[src/rtl/serial_mux_adder.sv]
// Bit-serial adder: one mux-based full-adder step per clock, LSB first, with a carry flip-flop.
// Optional macro SERIAL_ADD_SUB_EN adds a 'sub' port for two's-complement subtraction.
module serial_mux_adder #(
    parameter int unsigned WIDTH = 8
) (
    input  logic             clk,
    input  logic             rst,
    input  logic             start,
    input  logic [WIDTH-1:0] a_in,
    input  logic [WIDTH-1:0] b_in,
    input  logic             cin,
`ifdef SERIAL_ADD_SUB_EN
    input  logic             sub,
`endif
    output logic             busy,
    output logic             done,
    output logic [WIDTH-1:0] sum,
    output logic             cout
);

    localparam int unsigned CW = (WIDTH > 1) ? $clog2(WIDTH) : 1;
    localparam logic [CW-1:0] LAST = CW'(WIDTH - 1);
    localparam logic [7:0] SUM_PAT   = 8'b1001_0110;
    localparam logic [7:0] CARRY_PAT = 8'b1110_1000;

    typedef enum logic [1:0] {
        S_IDLE,
        S_SHIFT,
        S_DONE
    } state_t;

    state_t           state;
    logic [WIDTH-1:0] a_sr;
    logic [WIDTH-1:0] b_sr;
    logic [WIDTH-1:0] acc_sr;
    logic             c_ff;
    logic [CW-1:0]    cnt;
    logic [2:0]       sel;
    logic             fa_s;
    logic             fa_c;
    logic [WIDTH-1:0] b_load;
    logic             c_load;

    // Full adder built as two 8:1 muxes indexed by {a,b,c}
    always_comb begin
        sel  = {a_sr[0], b_sr[0], c_ff};
        fa_s = SUM_PAT[sel];
        fa_c = CARRY_PAT[sel];
    end

`ifdef SERIAL_ADD_SUB_EN
    // a - b computed as a + ~b + 1
    always_comb begin
        b_load = sub ? ~b_in : b_in;
        c_load = sub ? 1'b1 : cin;
    end
`else
    always_comb begin
        b_load = b_in;
        c_load = cin;
    end
`endif

    always_ff @(posedge clk or posedge rst) begin
        if (rst) begin
            state  <= S_IDLE;
            a_sr   <= '0;
            b_sr   <= '0;
            acc_sr <= '0;
            c_ff   <= 1'b0;
            cnt    <= '0;
            busy   <= 1'b0;
            done   <= 1'b0;
            sum    <= '0;
            cout   <= 1'b0;
        end else begin
            case (state)
                S_IDLE, S_DONE: begin
                    done <= 1'b0;
                    if (start) begin
                        a_sr  <= a_in;
                        b_sr  <= b_load;
                        c_ff  <= c_load;
                        cnt   <= '0;
                        busy  <= 1'b1;
                        state <= S_SHIFT;
                    end else begin
                        state <= S_IDLE;
                    end
                end
                S_SHIFT: begin
                    c_ff   <= fa_c;
                    a_sr   <= {1'b0, a_sr[WIDTH-1:1]};
                    b_sr   <= {1'b0, b_sr[WIDTH-1:1]};
                    acc_sr <= {fa_s, acc_sr[WIDTH-1:1]};
                    cnt    <= cnt + 1'b1;
                    if (cnt == LAST) begin
                        // Result registers see only the completed word, never partial bits
                        sum   <= {fa_s, acc_sr[WIDTH-1:1]};
                        cout  <= fa_c;
                        busy  <= 1'b0;
                        done  <= 1'b1;
                        state <= S_DONE;
                    end
                end
                default: begin
                    busy  <= 1'b0;
                    done  <= 1'b0;
                    state <= S_IDLE;
                end
            endcase
        end
    end

endmodule

[config.mk]
export PLATFORM = asap7
export DESIGN_NAME = serial_mux_adder
export DESIGN_NICKNAME = d
export VERILOG_FILES = /design/src/rtl/serial_mux_adder.sv
export SDC_FILE = /design/constraint.sdc
export NUM_CORES = 1
export LEC_CHECK = 0
export ABC_AREA = 1
export BUFFER_PORTS_ARGS = -buffer_cell BUFx2_ASAP7_75t_R
export CAP_MARGIN = 20
export CORE_UTILIZATION = 52
export CORNER = BC
export CTS_CLUSTER_DIAMETER = 5
export DETAILED_ROUTE_END_ITERATION = 6
export GPL_TIMING_DRIVEN = 0
export PLACE_DENSITY = 0.78
export REMOVE_ABC_BUFFERS = 1
export SLEW_MARGIN = 20
export SYNTH_ARGS = -nofsm -noshare
export SYNTH_HDL_FRONTEND = slang
export SYNTH_SLANG_ARGS = --single-unit
[constraint.sdc]
# times in ps, capacitances in fF
create_clock -name clk -period 160 [get_ports clk]
set_input_delay 8 -clock clk [delete_from_list [all_inputs] [get_ports clk]]
set_output_delay 8 -clock clk [all_outputs]
set_load 1 [all_outputs]
== After elaboration in Yosys (flattened, before gate mapping) ==
Memories as Yosys holds them, arrays and structs flattened.
Cells that the tools add are included.
Storage, ports and cells
  flip-flop bits (word level): 41
  ROM bits: 16
  input bits: 20
  output and inout bits: 11
  logic and storage cells: 43
  memories: 2
Memories
  (name not given): words 8, width 1, read ports 1, clocked after Yosys merged registers in 0, write ports 0, line 48  | fa_c = CARRY_PAT[sel];
  (name not given): words 8, width 1, read ports 1, clocked after Yosys merged registers in 0, write ports 0, line 47  | fa_s = SUM_PAT[sel];
Operators by class
  $add $sub $neg: 1
  magnitude comparators: 1
  equal/unequal tests: 5
  multiplexer cells: 18
  reductions and logical operators: 6
Operators with widths (count)
  8-bit one-hot mux with 2 select lines: 2
  8-bit two-way mux: 2
  1-bit two-way mux: 8
  3-bit one-hot mux with 2 select lines: 1
  2-bit AND reduction: 3
  3-bit by 4-bit < comparator with 1-bit output (second input constant): 1
  2-bit != test (second input constant): 2
  1-bit one-hot mux with 2 select lines: 2
  2-bit one-hot mux with 2 select lines: 1
  3-bit by 1-bit adder with 3-bit output (second input constant): 1
  3-bit == test (second input constant): 1
  3-bit two-way mux: 1
  2-bit by 1-bit == test with 1-bit output (second input constant): 1
  2-bit == test (second input constant): 1
  2-bit zero test: 1
  2-bit two-way mux: 1
  2-bit nonzero test: 1
  2-bit OR reduction: 1

== Logic depth before layout (Yosys ltp) ==
Gate-level depths: netlist of run 1.
  depth after elaboration: 4
  depth in mapped cells: 6
  mapped depth without buffers: 6

== Worst setup path before layout of run 1 ==
No wires, ideal clock.
  kind: register to register
  from: reg state[0]
  to: reg sum[0]
  setup time: 15.1 ps
  arrival: 149.0 ps
  slack: -4.1 ps
  stages on the path, launching flop included: 7
  path buffers: 0
  clock period less this slack: 164.1 ps
  cell sequence: DFFASRHQNx1 -> INVx2 -> NAND2x2 -> INVx3 -> NAND2x1 -> NAND2x1 -> NAND2x1
On the way
  word-level cells in the longest chain between the ends: 2
Ends and longest elaborated chain
  start, declared: line 32  | state_t state;
  start signal, assigned: line 66  | state <= S_IDLE;
  start signal, assigned: line 86  | state <= S_SHIFT;
  start signal, assigned: line 88  | state <= S_IDLE;
  2-bit by 1-bit == test with 1-bit output: line 77  | case (state)
  2-bit AND reduction (no line)
  end signal, assigned: line 99  | sum <= {fa_s, acc_sr[WIDTH-1:1]};
  end, declared: line 17  | output logic [WIDTH-1:0] sum,
Every way passes these cells.
A chain may end at the register's enable or synchronous reset.

== Final worst setup path of run 1 ==
  from: reg state[1]
  to: reg a_sr[3]
On the way
  word-level cells in the longest chain between the ends: 4
  elaborated cells on any way between the ends: 8
Ends and longest elaborated chain
  2-bit == test / 2-bit zero test (equally long branches): line 77
  2-bit OR reduction: line 77
  2-bit != test (no line) / 2-bit nonzero test (equally long branches)
  2-bit AND reduction (no line)
  end signal, assigned: line 81  | a_sr <= a_in;
  end signal, assigned: line 93  | a_sr <= {1'b0, a_sr[WIDTH-1:1]};
  end, declared: line 33  | logic [WIDTH-1:0] a_sr;
Parallel ways exist; a longest one is shown, timed or not.

==> results of run 1 <==
-- power groups by stage --
stage	sequential, mW	combinational (mW)	clock (mW)
6_report	0.725	1.02	0.227
5_1_grt	0.736	1.07	0.239
4_1_cts	0.722	1.00	0.230
3_5_place_dp	0.744	0.851	0
3_3_place_gp	0.743	0.839	0
2_1_floorplan	0.731	0.731	0
-- synth_stat cells --
library cell	number	area share
NAND2x1	28	0.085
BUFx6f	1	0.0051
XNOR2x2	1	0.0056
NAND2x2	3	0.015
NOR2x2	1	0.0051
AO21x1	7	0.021
INVx1	39	0.059
MAJx2	1	0.0046
OR2x2	14	0.043
INVx2	1	0.0020
BUFx2	3	0.0076
INVx3	1	0.0025
DFFASRHQNx1	39	0.52
OAI21x1	3	0.012
OAI22x1	17	0.086
AND3x1	1	0.0031
AOI21x1	6	0.024
AND2x2	1	0.0031
XOR2x2	2	0.011
NOR3x1	1	0.0056
BUFx4f	1	0.0041
TIEHIx1	1	0.0015
BUFx3	1	0.0031
NOR2x1	24	0.073
-- cells by family after synthesis --
group | Yosys count
and+or+nand+nor | 73
buffers and inverters | 47
DFF | 39
AOI/OAI and AO/OA | 33
xor gates and xnor gates | 3
adders and majority gates | 1
other | 1
-- worst max path at each step --
stage	startpoint	end	slack, ps	depth (start not counted)
floorplan	state[0]$_DFFE_PP0P_	cnt[2]$_DFFE_PP0P_	-66	6
global placement	state[0]$_DFFE_PP0P_	c_ff$_DFFE_PP0P_	-91	6
detailed placement	state[0]$_DFFE_PP0P_	cnt[2]$_DFFE_PP0P_	-92	6
CTS	state[1]$_DFFE_PP0P_	b_sr[6]$_DFFE_PP0P_	-3	6
global route	state[1]$_DFFE_PP0P_	a_sr[5]$_DFFE_PP0P_	-8	6
finish	state[1]$_DFFE_PP0P_	a_sr[3]$_DFFE_PP0P_	-6	6
-- cell type report --
cell class / count / area (um2) / area share
Clock inverter: 2 / 0.175 / 0.00454
Multi-Input combinational cell: 111 / 11.8 / 0.305
Clock buffer: 6 / 0.598 / 0.0155
Timing Repair Buffer: 74 / 6.08 / 0.158
Inverter: 41 / 1.84 / 0.0477
Sequential cell: 39 / 14.8 / 0.384
Tie cell: 39 / 1.71 / 0.0443
Tap cell: 54 / 1.57 / 0.0409
-- layer usage --
| metal | part of all wire | routed length, um | track usage | up-vias |
|---|---|---|---|---|
| M3 | 0.50 | 244 | 0.150 | 76 |
| M6 | 0 | 0 | 0 | 0 |
| M2 | 0.39 | 189 | 0.161 | 1090 |
| M1 | - | - | - | 785 |
| M5 | 0.029 | 14 | 0.0204 | 0 |
| M4 | 0.072 | 35 | 0.0326 | 17 |
| M7 | 0 | 0 | 0 | - |
-- worst min-delay path: cells and delay by family --
family	cells	cell delay, ps
AOI/OAI and AO/OA	2	13
and+or+nand+nor	1	9
buffers and inverters	2	26
-- state kept, by name (all words and copies together), names as in the netlist --
name / count
state: 2
acc_sr: 7
c_ff: 1
cout: 1
b_sr: 8
a_sr: 8
sum: 8
busy: 1
cnt: 3
-- stage by stage --
stage	TNS [ps]	hold slack [ps]	power (mW)	area, um2	utilization
5_1_grt	-103	0.0482	2.04	38.5	0.714
3_5_place_dp	-2381	21.8	1.59	33.9	0.628
3_3_place_gp	-2373	21.3	1.58	33.5	0.622
6_report	-52.9	2.60	1.97	38.5	0.714
4_1_cts	-28.9	1.43	1.96	38.2	0.707
2_1_floorplan	-1561	9.02	1.46	29.8	-
-- what timing repair did --
action	4_1_cts	5_1_grt
hold buffers	26	1
gates cloned	2	0
resized for setup	6	2
setup endpoints to repair	39	26
pin swaps	12	3
hold endpoints to repair	31	1
setup buffers	12	2
==> results.py, run 1 <==
metrics = {
    "timing": {
        "timing.fmax_ghz": 6.03,
        "setup_ws_ps": -5.89,
        "tightest_slew_ps": 108,
        "setup_viol": 15,
        "finalCritPeriodShare": 1.04,
        "slew_viol_final": 0,
        "rsz0062_at_grt": "true",
        "clock_skew_ps": 3.10,
        "report.final.hold_viol_count": 0,
        "post-route-min-period_ps": 166,
        "slew-limit-headroom": 0.662,
    },
    "drt": {
        "wl_um": 484,
        "first_pass_iters": 3,
        "avgViaCountPerCell": 5.38,
        "drc": 0,
        "num_vias": 1968,
        "drtAntennaViolNets": 0,
        "drtIter0Drc": 5,
        "wl_per_cell_um": 1.32,
    },
    "finish": {
        "fin_cells": 366,
        "mostFrequentLayoutCells": "BUFx2 (62), INVx1 (39), DFFASRHQNx1 (39), TIEHIx1 (39), NAND2x1 (28)",
        "final_nets": 331,
        "n_antenna_cell": 0,
        "layout_commonest_cell": "BUFx2",
        "area_growth_pct": 34.3,
        "nFillCells": 282,
        "drive_gt1_frac": 0.356,
    },
    "logic_synthesis": {
        "synthDistinctLibCells": 24,
        "synth_xor_area_frac": 0.0168,
        "synth-simple-area-share": 0.233,
        "syn_avg_cell_area_um2": 0.146,
        "synth_comb_area_leader": "simple AND/OR/NAND/NOR gates",
        "syn-cell-area_um2": 28.7,
        "synth_compound_area_frac": 0.144,
        "synth_adder_area_share": 0.00458,
        "synthCells": 197,
        "ys_seq_area_frac": 0.516,
        "ys_seq_elements": 39,
        "yosys_warnings": 1,
    },
    "floorplan": {
        "core_area_um2": 53.9,
        "io_pins": 31,
        "start_util": 0.532,
        "die_y_um": 9.43,
        "die_area_um2": 88.8,
        "die_w_um": 9.43,
        "num_rows": 27,
    },
    "critical_path": {
        "crit_family": "flip-flops",
        "r2r-start": "state[1]$_DFFE_PP0P_",
        "crit_buf_inv": 2,
        "path_cells": "NAND2x2, BUFx6f, NAND2x2, BUFx6f, NOR2x1, OR2x2",
        "path_class": "reg -> reg",
        "startpoint_type": "register",
        "cpMaxStageDelayCell": "DFFASRHQNx1",
        "reg2reg_depth": 6,
        "worstPathArrival_ps": 193,
        "cp_data_required_time_ps": 187,
        "rrSetupSlack_ps": -6,
        "crit_fanout": 6,
        "r2r-end": "a_sr[3]$_DFFE_PP0P_",
        "cp-end-kind": "register",
        "max_stage_delay_ps": 58,
    },
    "pwr": {
        "seq_power_share": 0.368,
        "leakagePower_nw": 17.7,
        "p_per_area_mw_per_mm2": 51200,
        "netSwitchingFraction": 0.405,
        "p_int_mw": 1.17,
        "p_switching_mw": 0.798,
        "p_clk_frac": 0.115,
        "combPwrFrac": 0.517,
        "ir_drop_mv": 10.9,
    },
    "clocking": {
        "path_clk_slew_ps": 28,
        "cts-buffers-inserted": 5,
        "cts_tree": "done",
        "clk_latency_ps": 40,
        "clock_path_buffers": 2,
        "cts_htree_levels": 2,
        "cts_root_buffer": "BUFx2",
        "cts_sinks": 39,
    },
    "placement": {
        "io_buffers": 30,
        "dp.cells": 315,
        "place_congestion": 0.509,
        "dpl.hpwl_um": 306,
        "dp_worst_setup_slack_ps": -91.7,
    },
    "flow_run": {
        "drv_cap": 0,
    },
    "grt": {
        "grt_pass1_vias": 1911,
        "grt.total_usage": 0.0747,
        "grt_max_degree": 19,
        "grt_pass1_wl_um": 840,
        "grt_overflow": 0,
    },
    "hold_path": {
        "hold_end": "busy$_DFFE_PP0P_",
        "worstHoldStart": "start",
        "hold_class": "in -> reg",
        "holdPathStages": 5,
    },
    "outcome": {
        "violations": "setup timing",
        "outcome": "finished with violations",
    },
}
Note: power is estimated with default switching activity, not from simulation.
==> inputs of run 2 (changes only) <==
--- a/config.mk
+++ b/config.mk
@@ -8,12 +8,14 @@
 export ABC_AREA = 1
 export BUFFER_PORTS_ARGS = -buffer_cell BUFx2_ASAP7_75t_R
 export CAP_MARGIN = 20
-export CORE_UTILIZATION = 52
+export CELL_PAD_IN_SITES_DETAIL_PLACEMENT = 0
+export CELL_PAD_IN_SITES_GLOBAL_PLACEMENT = 1
+export CORE_UTILIZATION = 42
 export CORNER = BC
 export CTS_CLUSTER_DIAMETER = 5
 export DETAILED_ROUTE_END_ITERATION = 6
 export GPL_TIMING_DRIVEN = 0
-export PLACE_DENSITY = 0.78
+export PLACE_DENSITY_LB_ADDON = 0.1
 export REMOVE_ABC_BUFFERS = 1
 export SLEW_MARGIN = 20
 export SYNTH_ARGS = -nofsm -noshare
==> results.py, run 2 (synthesis results as in run 1) <==
metrics = {
    "timing": {
        "slew-limit-headroom": 0.796,
        "hold_ws_ps": 2.26,
        "report.final.hold_viol_count": 0,
        "clock_skew_ps": 2.92,
        "setup_tns_ps": 0,
        "tightest_slew_ps": 65.4,
        "setup_viol": 0,
        "setup_ws_ps": 4.50,
        "finalCritPeriodShare": 0.972,
        "timing.fmax_ghz": 6.43,
        "slew_viol_final": 0,
        "rsz0062_at_grt": "false",
        "post-route-min-period_ps": 156,
    },
    "pwr": {
        "p_int_mw": 1.19,
        "netSwitchingFraction": 0.390,
        "seq_power_share": 0.367,
        "p_clk_frac": 0.118,
        "combPwrFrac": 0.515,
        "p_switching_mw": 0.762,
        "leakagePower_nw": 17.7,
        "p_per_area_mw_per_mm2": 50700,
        "ir_drop_mv": 8.68,
    },
    "critical_path": {
        "cpMaxStageDelayCell": "DFFASRHQNx1",
        "r2r-end": "b_sr[3]$_DFFE_PP0P_",
        "cp_data_required_time_ps": 186,
        "max_stage_delay_ps": 49,
        "rrSetupSlack_ps": 4,
        "crit_fanout": 17,
        "cp-end-kind": "register",
        "path_class": "reg -> reg",
        "path_cells": "BUFx3, NAND2x2, BUFx4f, OAI22x1, OR2x2",
        "worstPathArrival_ps": 182,
        "reg2reg_depth": 5,
        "startpoint_type": "register",
        "r2r-start": "state[0]$_DFFE_PP0P_",
    },
    "placement": {
        "place_area_um2": 34.1,
        "io_buffers": 30,
        "dpl.hpwl_um": 307,
        "place_congestion": 0.509,
        "dp.cells": 321,
        "dp_worst_setup_slack_ps": -93.8,
    },
    "finish": {
        "layout_commonest_cell": "BUFx2",
        "n_antenna_cell": 0,
        "fin_cells": 370,
        "mostFrequentLayoutCells": "BUFx2 (60), INVx1 (39), DFFASRHQNx1 (39), TIEHIx1 (39), NAND2x1 (27)",
        "nFillCells": 405,
        "fin_area_um2": 38.5,
        "reg_top3": "a_sr: 8 flops, b_sr: 8 flops, sum: 8 flops",
        "area_growth_pct": 34.4,
        "final_nets": 330,
        "drive_gt1_frac": 0.345,
    },
    "floorplan": {
        "start_util": 0.431,
        "io_pins": 31,
        "core_area_um2": 66.5,
        "die_w_um": 10.3,
        "num_rows": 30,
        "die_area_um2": 105,
        "die_y_um": 10.3,
    },
    "grt": {
        "grt_max_degree": 18,
        "grt_pass1_wl_um": 804,
        "grt.total_usage": 0.0581,
        "grt_pass1_vias": 1841,
        "grt_overflow": 0,
    },
    "clocking": {
        "cts_tree": "done",
        "path_clk_slew_ps": 25,
        "clk_latency_ps": 39,
        "cts_root_buffer": "BUFx2",
        "clock_path_buffers": 2,
        "cts_sinks": 39,
        "cts_htree_levels": 2,
        "cts-buffers-inserted": 5,
    },
    "drt": {
        "drtIter0Drc": 22,
        "drtAntennaViolNets": 0,
        "first_pass_iters": 4,
        "num_vias": 1872,
        "m4_length_um": 31,
        "drc": 0,
        "wl_m2_um": 199,
        "route.m3.wl_um": 216,
        "wl_per_cell_um": 1.25,
        "wl_um": 464,
        "avgViaCountPerCell": 5.06,
    },
    "flow_run": {
        "drv_cap": 0,
    },
    "outcome": {
        "outcome": "complete, no violations",
    },
    "hold_path": {
        "hold_class": "in -> async",
    },
}
-- run 2: changes by cell type in the layout (fill, tap and decap cells not counted), sizes merged --
cell,before,now
INV,43,41
-- run 2: how the worst max path moves through the flow --
stage | start | end | slack (ps) | cells past startpoint
floorplan | state[0]$_DFFE_PP0P_ | cnt[2]$_DFFE_PP0P_ | -66 | 6
finish | state[0]$_DFFE_PP0P_ | b_sr[3]$_DFFE_PP0P_ | 4 | 5
detailed placement | state[0]$_DFFE_PP0P_ | c_ff$_DFFE_PP0P_ | -94 | 6
global route | state[0]$_DFFE_PP0P_ | b_sr[6]$_DFFE_PP0P_ | 1 | 5
global placement | state[0]$_DFFE_PP0P_ | cnt[2]$_DFFE_PP0P_ | -92 | 6
CTS | state[0]$_DFFE_PP0P_ | b_sr[6]$_DFFE_PP0P_ | 0.7 | 5
-- run 2: area by class of cell --
type	instances	area, um2	area share
flip-flops and latches	39	14.8	0.384
multi-input cells	111	11.6	0.302
repair buffers	73	6.05	0.157
inverters	41	1.84	0.0477
well taps	60	1.75	0.0454
tie cells	39	1.71	0.0443
clock buffers	7	0.773	0.0200
-- run 2: power by group through the flow --
| stage | logic (mW) | clock network [mW] | registers [mW] |
|---|---|---|---|
| 4_1_cts | 1.01 | 0.234 | 0.718 |
| 2_1_floorplan | 0.731 | 0 | 0.731 |
| 5_1_grt | 1.06 | 0.242 | 0.728 |
| 3_5_place_dp | 0.853 | 0 | 0.743 |
| 3_3_place_gp | 0.844 | 0 | 0.744 |
| 6_report | 1.01 | 0.230 | 0.716 |
-- run 2: stage by stage --
| step | total power [mW] | utilization |
|---|---|---|
| floorplan | 1.46 | - |
| CTS | 1.96 | 0.577 |
| global placement | 1.59 | 0.507 |
| global route | 2.03 | 0.580 |
| finish | 1.95 | 0.580 |
| detailed placement | 1.60 | 0.513 |
-- run 2: what timing repair did --
item,in CTS,in global routing
hold buffers,24,1
endpoints found under the setup margin,39,15
setup buffers,15,1
pin swaps,3,1
resized for setup,3,1
endpoints found under the hold margin,27,1
cloned,1,0
-- run 2: per-layer routing --
metal,track usage,share of wire
M2,0.131,0.43
M6,0,0
M4,0.0213,0.067
M3,0.110,0.47
M5,0.0241,0.037
M7,0,0
-- run 2: critical path: cells and delay by family (launching register included) --
family                 cells  cell delay [ps]
flip-flops                 1               49
buffers and inverters      2               41
AND/OR/NAND/NOR            2               26
AO/OA/AOI/OAI              1               18
